==> src/rtl/clock_divider_pkg.sv <==
// Shared types and constants for the multi-channel clock divider.
package clock_divider_pkg;

    // Per-channel operating state.
    typedef enum logic [1:0] {
        ST_IDLE      = 2'd0,
        ST_RUN       = 2'd1,
        ST_STOP_PEND = 2'd2
    } ch_state_t;

    // Smallest usable divide ratio; anything below it is clamped up.
    localparam int MIN_DIV = 2;

endpackage

==> src/rtl/clock_divider_ch.sv <==
// One divided-clock channel: counter, active divisor, deferred reload
// and a glitch-free stop that always finishes the current high phase.
module clock_divider_ch
    import clock_divider_pkg::*;
#(
    parameter int DIV_W = 8
) (
    input  logic             clk,
    input  logic             rst_n,
    input  logic             enable,
    input  logic [DIV_W-1:0] div,
    input  logic             load,
    output logic             clk_out,
    output logic             tick,
    output logic             busy
);

    ch_state_t        state_reg, state_next;
    logic [DIV_W-1:0] cnt_reg, cnt_next;
    logic [DIV_W-1:0] div_act_reg, div_act_next;
    logic             pending_reg, pending_next;
    logic             clk_out_reg, clk_out_next;
    logic             tick_reg, tick_next;
    logic             busy_reg, busy_next;

    logic [DIV_W-1:0] div_clamped;
    logic [DIV_W:0]   half_next;
    logic             wrap;

    // Clamp the requested ratio so a channel never runs faster than clk/2.
    always_comb begin
        div_clamped = div;
        if (div < DIV_W'(MIN_DIV)) begin
            div_clamped = DIV_W'(MIN_DIV);
        end
    end

    assign wrap = (cnt_reg == (div_act_reg - DIV_W'(1)));

    // Next-state logic; RUN and STOP_PEND count identically, and a stop is
    // only taken once the output is already low so no phase is shortened.
    always_comb begin
        state_next   = state_reg;
        cnt_next     = cnt_reg;
        div_act_next = div_act_reg;
        pending_next = pending_reg;
        tick_next    = 1'b0;
        case (state_reg)
            ST_IDLE: begin
                cnt_next     = '0;
                pending_next = 1'b0;
                if (enable) begin
                    state_next   = ST_RUN;
                    div_act_next = div_clamped;
                    tick_next    = 1'b1;
                end
            end
            ST_RUN, ST_STOP_PEND: begin
                if (load) begin
                    pending_next = 1'b1;
                end
                if (!enable && !clk_out_reg) begin
                    state_next   = ST_IDLE;
                    cnt_next     = '0;
                    pending_next = 1'b0;
                end else begin
                    state_next = enable ? ST_RUN : ST_STOP_PEND;
                    if (wrap) begin
                        cnt_next  = '0;
                        tick_next = 1'b1;
                        if (pending_reg || load) begin
                            div_act_next = div_clamped;
                            pending_next = 1'b0;
                        end
                    end else begin
                        cnt_next = cnt_reg + DIV_W'(1);
                    end
                end
            end
            default: begin
                state_next   = ST_IDLE;
                cnt_next     = '0;
                pending_next = 1'b0;
            end
        endcase
    end

    // Registered outputs are derived from the next state so they line up
    // with the counter value they describe.
    always_comb begin
        half_next    = ({1'b0, div_act_next} + (DIV_W+1)'(1)) >> 1;
        busy_next    = (state_next != ST_IDLE);
        clk_out_next = busy_next && ({1'b0, cnt_next} < half_next);
    end

    // State and output registers with asynchronous active-low clear.
    always_ff @(posedge clk or negedge rst_n) begin
        if (!rst_n) begin
            state_reg   <= ST_IDLE;
            cnt_reg     <= '0;
            div_act_reg <= DIV_W'(MIN_DIV);
            pending_reg <= 1'b0;
            clk_out_reg <= 1'b0;
            tick_reg    <= 1'b0;
            busy_reg    <= 1'b0;
        end else begin
            state_reg   <= state_next;
            cnt_reg     <= cnt_next;
            div_act_reg <= div_act_next;
            pending_reg <= pending_next;
            clk_out_reg <= clk_out_next;
            tick_reg    <= tick_next;
            busy_reg    <= busy_next;
        end
    end

    assign clk_out = clk_out_reg;
    assign tick    = tick_reg;
    assign busy    = busy_reg;

endmodule

==> src/rtl/clock_divider.sv <==
// Multi-channel clock divider: NUM_CH independent channels sharing LOAD.
module clock_divider
    import clock_divider_pkg::*;
#(
    parameter int NUM_CH = 2,
    parameter int DIV_W  = 8
) (
    input  logic                    CLOCK,
    input  logic                    RESET_N,
    input  logic [NUM_CH-1:0]       ENABLE,
    input  logic [NUM_CH*DIV_W-1:0] DIV,
    input  logic                    LOAD,
    output logic [NUM_CH-1:0]       CLK_OUT,
    output logic [NUM_CH-1:0]       TICK,
    output logic [NUM_CH-1:0]       BUSY
);

    // One channel per divided clock, each with its own ratio slice.
    generate
        for (genvar gi = 0; gi < NUM_CH; gi++) begin : g_ch
            clock_divider_ch #(
                .DIV_W (DIV_W)
            ) u_ch (
                .clk     (CLOCK),
                .rst_n   (RESET_N),
                .enable  (ENABLE[gi]),
                .div     (DIV[gi*DIV_W +: DIV_W]),
                .load    (LOAD),
                .clk_out (CLK_OUT[gi]),
                .tick    (TICK[gi]),
                .busy    (BUSY[gi])
            );
        end
    endgenerate

endmodule

==> config.mk <==
export PLATFORM = ihp-sg13g2
export DESIGN_NAME = clock_divider
export DESIGN_NICKNAME = d
export VERILOG_FILES = /design/src/rtl/clock_divider_pkg.sv /design/src/rtl/clock_divider_ch.sv /design/src/rtl/clock_divider.sv
export SDC_FILE = /design/constraint.sdc
export NUM_CORES = 1
export LEC_CHECK = 0
export BUFFER_PORTS_ARGS = -buffer_cell sg13g2_buf_4
export CORE_ASPECT_RATIO = 0.8
export CORE_MARGIN = 30
export CORE_UTILIZATION = 35
export DETAILED_ROUTE_END_ITERATION = 10
export PLACE_DENSITY = 0.59
export SLEW_MARGIN = 20
export SYNTH_ARGS = -nofsm -noshare
export SYNTH_HDL_FRONTEND = slang
export SYNTH_HIERARCHICAL = 1
export SYNTH_SLANG_ARGS = --single-unit
==> constraint.sdc <==
create_clock -name CLOCK -period 3.4 [get_ports CLOCK]
set_clock_uncertainty 0.05 [all_clocks]
set_input_delay 0.17 -clock CLOCK [delete_from_list [all_inputs] [get_ports CLOCK]]
set_output_delay 0.17 -clock CLOCK [all_outputs]
set_load 0.02 [all_outputs]
==> results of run 1 <==
## path summary, 6_finish.rpt
path                                                    endpoint  slack, ps  cells past startpoint                                   from
setup / recovery                  g_ch[0].u_ch/clk_out$_DFF_PN0_        490                     12  g_ch[0].u_ch/div_act_reg[1]$_DFF_PN1_
hold / removal               g_ch[1].u_ch/state_reg[1]$_DFF_PN0_         90                      2                              ENABLE[1]
setup reg to reg                  g_ch[0].u_ch/clk_out$_DFF_PN0_        490                     12  g_ch[0].u_ch/div_act_reg[1]$_DFF_PN1_
hold reg to reg              g_ch[1].u_ch/state_reg[1]$_DFF_PN0_        250                      2         g_ch[1].u_ch/clk_out$_DFF_PN0_
max in group asynchronous      g_ch[0].u_ch/cnt_reg[3]$_DFF_PN0_       2350                      4                                RESET_N
min in group asynchronous  g_ch[1].u_ch/div_act_reg[6]$_DFF_PN0_        150                      1                                RESET_N
## cells in the final DEF (no fill, tap or decap), drive strengths merged
cell,Yosys,final
buf,11,52
dfrbpq,44,44
nor2,41,41
inv,31,35
nand2,33,33
a21oi,30,30
a221oi,20,20
nand3,20,20
o21ai,19,19
mux2,19,19
nor3,18,18
nor2b,18,18
xor2,14,14
and2,13,13
nand2b,12,12
a21o,12,12
xnor2,9,9
nor4,8,8
or3,8,8
nand4,7,7
and3,7,7
or2,5,5
a22oi,5,5
nand3b,4,4
or4,3,3
and4,2,2
## per-layer routing
metal / routed length [um] / vias up / global-route usage [%]
Metal3: 5720 / 54 / 7.95
Metal4: 203 / 0 / 0.0365
Metal2: 5840 / 1352 / 10.1
Metal5: 0 / - / 0
Metal1: - / 1583 / -
## cells by family (layout without fill, tap and decap cells)
| logic type | after synthesis | in the layout |
|---|---|---|
| mux | 19 | 19 |
| xor+xnor | 23 | 23 |
| flops | 44 | 44 |
| compound gates | 86 | 86 |
| simple gates | 199 | 199 |
| buf+inv | 42 | 87 |
## stage by stage
| stage | cells | utilization, % | instance area, sq um | total power (W) | hold WS, ps |
|---|---|---|---|---|---|
| final | 458 | 39.6 | 6500 | 0.00161 | 93.3 |
| after global routing | 458 | 39.6 | 6500 | 0.00169 | 80.6 |
| after CTS | 458 | 39.6 | 6500 | 0.00162 | 83.4 |
| after detailed placement | 445 | 38.1 | 6270 | 0.00127 | 247 |
| after global placement | 445 | 38.1 | 6270 | 0.00127 | 246 |
| after floorplan | 413 | - | 5910 | 0.00115 | 179 |
## worst reg2reg max path, stage by stage, from the launching register on
cell             delay, ps
sg13g2_dfrbpq_1        270
sg13g2_nor2b_2         210
sg13g2_nand4_1         180
sg13g2_or3_1           180
sg13g2_a221oi_1        520
sg13g2_a21oi_2         310
sg13g2_or4_1           250
sg13g2_a221oi_1        200
sg13g2_nor3_1           90
sg13g2_a221oi_1        210
sg13g2_a22oi_1         110
sg13g2_o21ai_1         100
sg13g2_nor2b_1         110
## Yosys cell counts (5+ instances only)
cell / number
sg13g2_dfrbpq_1: 44
sg13g2_nor2_1: 41
sg13g2_nand2_1: 32
sg13g2_inv_1: 31
sg13g2_a21oi_1: 28
sg13g2_a221oi_1: 20
sg13g2_nand3_1: 20
sg13g2_o21ai_1: 19
sg13g2_nor3_1: 18
sg13g2_nor2b_1: 16
sg13g2_mux2_1: 15
sg13g2_xor2_1: 14
sg13g2_and2_1: 13
sg13g2_a21o_1: 12
sg13g2_nand2b_1: 12
sg13g2_xnor2_1: 9
sg13g2_nor4_1: 8
sg13g2_and3_1: 7
sg13g2_nand4_1: 7
sg13g2_or3_1: 7
sg13g2_a22oi_1: 5
sg13g2_buf_4: 5
sg13g2_or2_1: 5
## power by group
part,switching (W),internal (W)
Sequential,0.0000637,0.000801
Combinational,0.000217,0.000190
Clock,0.000144,0.000198
## area by class of cell
class | instances | area share, %
multi-input cells | 327 | 53.0
clock inverters | 4 | 0.335
clock buffers | 9 | 3.26
inverters | 31 | 2.59
repair buffers | 43 | 7.70
flip-flops and latches | 44 | 33.1
==> PnR_summary.wiki, run 1 <==
{| class="wikitable"
! Metric !! Value
|-
| Starting DRC count in detailed routing || 137
|-
| Delay contributed by the slowest stage of the critical path || 520 ps
|-
| Global-route usage over all layers || 4.46%
|-
| Total vias in the final route || 2989
|-
| Number of nets in the final layout || 477
|-
| Type of the setup path with the least slack || flip-flop to flip-flop
|-
| Vertical die dimension || 176 um
|-
| Cell with the largest stage delay on the worst path || sg13g2_a221oi_1
|-
| Xor/xnor cell area share of the yosys netlist || 5.65%
|-
| Sum Neg Setup Slack || 0 ps
|-
| Average detailed-routed wire length per instance || 25.7 um
|-
| Family of cells with the greatest summed delay on the critical path || compound AO/OA/AOI/OAI gates
|-
| Number of well taps || 0
|-
| Number of antenna violations at the first check in global routing || 0
|-
| Number of global-route vias before repair || 3044
|-
| RSZ-0062 raised after global routing || no
|-
| Post_cts resized || 0
|-
| Per-cell via count in the routed design || 6.53
|-
| Cells after Synth || 413
|-
| Count of H-tree levels built during CTS || 3
|-
| Detail Placement HPWL || 9.36 mm
|-
| Top area cells in the synthesized netlist || sg13g2_dfrbpq_1 (36%), sg13g2_nor2_1 (5.0%), sg13g2_a221oi_1 (4.9%), sg13g2_mux2_1 (4.6%), sg13g2_a21oi_1 (4.3%)
|-
| Count of final hold-check violations || 0
|-
| Pin count of the biggest net entering global routing || 9
|-
| Crit path DAT || 2920 ps
|-
| Worst setup margin || 490 ps
|-
| Post-detailed-route count of antenna-violating nets || 0
|-
| Net count after synthesis || 434
|-
| Standard cell core area || 16400 sq um
|-
| Slew at the pin closest to its max-slew limit || 628 ps
|-
| Drc violations || 0
|-
| Hold buffer count at cts || 0
|-
| Biggest area consumer among synthesized cells || sg13g2_dfrbpq_1
|-
| Power per unit of standard cell area || 248 nW/um^2
|-
| Die area || 36200 sq um
|-
| CTS Buf Count || 9
|-
| Max Slew Vio Count || 0
|-
| Register bit total from synthesis || 44
|-
| Overall routed net length || 11.8 mm
|-
| Worst path most repeated cell || sg13g2_a221oi_1
|-
| Worst vdd rail ir drop || 1.38 mV
|-
| Area of combinational cells with multiple inputs || 3450 sq um
|-
| Result of the run || finished, final reports clean
|-
| Buffers plus inverters on the worst setup path || 0
|-
| Area Growth Syn to Fin || 10.1%
|-
| Hold Path Class || input port to flip-flop
|-
| Endpoint type of the worst setup path || flip-flop
|-
| Clock tree from TritonCTS || built
|-
| Fraction of layout instances using a drive strength above 1 || 9.83%
|-
| Cell variety after synth || 34
|-
| Sequential cell area in the final layout || 2160 sq um
|-
| Antenna diode instance count || 0
|-
| Fraction of synthesized cell area taken by the top area cell type || 36.5%
|-
| Clk sink count || 44
|-
| Highest clock rate || 344 MHz
|-
| Mean cell area of the mapped netlist || 14.3 sq um
|-
| Largest family of logic cells by synthesized area || simple AND/OR/NAND/NOR gates
|-
| Leakage power || 646 nW
|-
| X dimension of the die || 205 um
|-
| IO Port Bufs || 26
|-
| Kind of launch point of the worst setup path || flip-flop
|-
| Tightest slew margin relative to the limit || 74.9%
|-
| Number of max-fanout violations in the final report || 0
|-
| Weighted congestion reported at the end of routability-driven placement || 0.486
|-
| Clk buf depth || 2
|-
| First-pass GRT wire length || 18.8 mm
|-
| Count of standard-cell rows || 30
|-
| Series of cell instances along the critical path || nor2b_2, nand4_1, or3_1, a221oi_1, a21oi_2, or4_1, a221oi_1, nor3_1, a221oi_1, a22oi_1, o21ai_1, nor2b_1
|-
| Main flop type after synthesis || sg13g2_dfrbpq_1
|-
| 1st-pass router iterations || 4
|-
| Fraction of the mapped netlist area in compound gates || 16.1%
|-
| # Post-CTS Setup Buffers || 0
|-
| Clock latency at the later pin of the worst-skew pair || 180 ps
|-
| Maximum net fanout on the critical path || 8
|-
| Clock Tree Root || sg13g2_buf_8
|-
| Final worst path period need || 2910 ps
|-
| Area fraction in and, or, nand and nor cells after synthesis || 30.6%
|-
| Portion of netlist area occupied by mux cells || 5.96%
|-
| Total gr overflow || 0
|-
| Combined area of all synthesized cells || 5910 sq um
|-
| Initial standard-cell utilization of the core || 35.9%
|-
| Max-capacitance violation count || 0
|-
| Clock transition at the registers of the reported paths || 30 ps
|-
| Ports || 27
|-
| Fill cell total of the finished layout || 1060
|-
| Sequential fraction of the synthesis area || 36.5%
|-
| Final clock period utilization by the worst path || 85.6%
|-
| Synthesis Warnings || 5
|-
| Data required time at the worst endpoint || 3410 ps
|-
| Setup-failing EPs final || 0
|-
| Placement Setup Slack || 558 ps
|}
Note: power is estimated with default switching activity, not from simulation.
==> run 2: changes to the inputs <==
PLACE_DENSITY = not set   (was 0.59)
PLACE_DENSITY_LB_ADDON = 0.3   (was not set)
==> run 2 against run 1 <==
  * Fmax rose by 0.69%
  * Worst setup slack better by 20 ps
  * Cell count rose by 0.22%
  * Highest routed layer unchanged
==> PnR_summary.wiki, run 2 (synthesis results as in run 1) <==
{| class="wikitable"
! Metric !! Value
|-
| Result of the run || finished, final reports clean
|-
| Data required time at the worst endpoint || 3400 ps (about the same)
|-
| Average detailed-routed wire length per instance || 25.8 um (+0.36%)
|-
| Max-capacitance violation count || 0 (unchanged)
|-
| Per-cell via count in the routed design || 6.68 (+2.4%)
|-
| Drc violations || 0 (unchanged)
|-
| Clock tree from TritonCTS || built
|-
| Total vias in the final route || 3068 (+2.6%)
|-
| Fill cell total of the finished layout || 1058 (-0.19%)
|-
| Hold Path Class || input port to flip-flop
|-
| Die area || 36200 sq um (unchanged)
|-
| Metal3 WL || 5.78 mm (+1.0%)
|-
| Number of well taps || 0 (unchanged)
|-
| Weighted congestion reported at the end of routability-driven placement || 0.483 (-0.78%)
|-
| Reg-to-reg slack, setup || 510 ps (+20 ps)
|-
| Worst vdd rail ir drop || 3.45 mV (+150%)
|-
| Highest clock rate || 346 MHz (+0.69%)
|-
| Standard cell core area || 16400 sq um (unchanged)
|-
| Fraction of layout instances using a drive strength above 1 || 9.80% (-0.021 points)
|-
| Tightest hold margin || 99.1 ps (+5.80 ps)
|-
| Count of final hold-check violations || 0 (unchanged)
|-
| Clock latency at the later pin of the worst-skew pair || 180 ps (about the same)
|-
| Clock Tree Root || sg13g2_buf_8
|-
| Ports || 27 (unchanged)
|-
| Sum Neg Setup Slack || 0 ps (unchanged)
|-
| Detail Placement HPWL || 9.35 mm (about the same)
|-
| Number of nets in the final layout || 478 (+0.21%)
|-
| Post_cts resized || 0 (unchanged)
|-
| Overall routed net length || 11.8 mm (+0.58%)
|-
| Leakage power || 647 nW (+0.20%)
|-
| Post-detailed-route count of antenna-violating nets || 0 (unchanged)
|-
| Cell total after placement || 446 (+0.22%)
|-
| IO Port Bufs || 26 (unchanged)
|-
| Clk sink count || 44 (unchanged)
|-
| Most frequent cells in the layout || sg13g2_dfrbpq_1 (44), sg13g2_nor2_1 (41), sg13g2_inv_1 (35)
|-
| # Post-CTS Setup Buffers || 0 (unchanged)
|-
| Global-route usage over all layers || 4.61% (+0.15 points)
|-
| Endpoint type of the worst setup path || flip-flop
|-
| X dimension of the die || 205 um (unchanged)
|-
| Initial standard-cell utilization of the core || 35.9% (unchanged)
|-
| Count of standard-cell rows || 30 (unchanged)
|-
| Final clock period utilization by the worst path || 85.0% (-0.59 points)
|-
| CTS Buf Count || 9 (unchanged)
|-
| Crit path DAT || 2890 ps (-30 ps)
|-
| Tightest slew margin relative to the limit || 75.1% (+0.21 points)
|-
| Metal2 wire length || 5.58 mm (-4.4%)
|-
| Kind of launch point of the worst setup path || flip-flop
|-
| Max Slew Vio Count || 0 (unchanged)
|-
| Final worst path period need || 2890 ps (-20.0 ps)
|-
| RSZ-0062 raised after global routing || no
|-
| First-pass GRT wire length || 19.5 mm (+3.7%)
|-
| Hold buffer count at cts || 0 (unchanged)
|-
| Power per unit of standard cell area || 248 nW/um^2 (about the same)
|-
| Area Growth Syn to Fin || 10.3%
|-
| 1st-pass router iterations || 4 (unchanged)
|-
| Number of global-route vias before repair || 3179 (+4.4%)
|-
| Count of H-tree levels built during CTS || 3 (unchanged)
|-
| Type of the setup path with the least slack || flip-flop to flip-flop
|-
| Pin count of the biggest net entering global routing || 9 (unchanged)
|-
| Slew at the pin closest to its max-slew limit || 623 ps (-5.14 ps)
|-
| Clk buf depth || 2 (unchanged)
|-
| Maximum net fanout on the critical path || 8 (unchanged)
|-
| Total gr overflow || 0 (unchanged)
|-
| Detailed-routed wire length on Metal4 || 474 um (+130%)
|-
| Vertical die dimension || 176 um (unchanged)
|-
| Finished Layout Cells || 459 (+0.22%)
|-
| Number of antenna violations at the first check in global routing || 0 (unchanged)
|-
| Setup-failing EPs final || 0 (unchanged)
|-
| Number of max-fanout violations in the final report || 0 (unchanged)
|-
| Clock transition at the registers of the reported paths || 30 ps (about the same)
|-
| Starting DRC count in detailed routing || 133 (-2.9%)
|-
| Commonest non-fill, non-tap cell in the layout || sg13g2_dfrbpq_1
|-
| Antenna diode instance count || 0 (unchanged)
|}
==> run 2: path summary, 6_finish.rpt <==
check | startpoint | end | depth (start not counted)
max | g_ch[0].u_ch/div_act_reg[1]$_DFF_PN1_ | g_ch[0].u_ch/clk_out$_DFF_PN0_ | 12
min | ENABLE[1] | g_ch[1].u_ch/state_reg[1]$_DFF_PN0_ | 2
max reg2reg | g_ch[0].u_ch/div_act_reg[1]$_DFF_PN1_ | g_ch[0].u_ch/clk_out$_DFF_PN0_ | 12
min reg2reg | g_ch[1].u_ch/cnt_reg[0]$_DFF_PN0_ | g_ch[1].u_ch/cnt_reg[0]$_DFF_PN0_ | 1
max in group asynchronous | RESET_N | g_ch[1].u_ch/state_reg[1]$_DFF_PN0_ | 4
min in group asynchronous | RESET_N | g_ch[1].u_ch/div_act_reg[7]$_DFF_PN0_ | 1
==> run 2: where the power goes <==
part,switching (W),total (W),internal (W)
sequential,0.0000644,0.000865,0.000801
clock,0.000140,0.000339,0.000198
combinational,0.000220,0.000410,0.000190
==> run 2: final cells by class <==
type                            instances  area [sq um]  area share (%)
Clock buffer                            9           212            3.26
Clock inverter                          4          21.8           0.334
Inverter                               31           169            2.59
Multi-Input combinational cell        327          3450            52.9
Sequential cell                        44          2160            33.1
Timing Repair Buffer                   44           508            7.80
==> run 2: metal layers <==
| metal | up-vias | global-route usage, % | part of all wire (%) |
|---|---|---|---|
| Metal2 | 1376 | 10.6 | 47 |
| Metal4 | 0 | 0.195 | 4.0 |
| Metal1 | 1589 | - | - |
| Metal5 | - | 0 | 0 |
| Metal3 | 103 | 7.89 | 49 |
==> run 2: stage by stage <==
stage	setup slack, ps	power, W	util [%]	instance area (sq um)
global placement	756	0.00127	38.2	6280
finish	510	0.00161	39.6	6510
detailed placement	598	0.00128	38.2	6280
floorplan	1260	0.00115	-	5910
global route	215	0.00170	39.6	6510
CTS	542	0.00162	39.6	6510
==> run 2: critical path: stages (launching register included) <==
cell and delay (ps):
sg13g2_dfrbpq_1 270, sg13g2_nor2b_2 210, sg13g2_nand4_1 170, sg13g2_or3_1 170, sg13g2_a221oi_1 520, sg13g2_a21oi_2 320
sg13g2_or4_1 250, sg13g2_a221oi_1 190, sg13g2_nor3_1 90, sg13g2_a221oi_1 210, sg13g2_a22oi_1 120, sg13g2_o21ai_1 100
sg13g2_nor2b_1 110
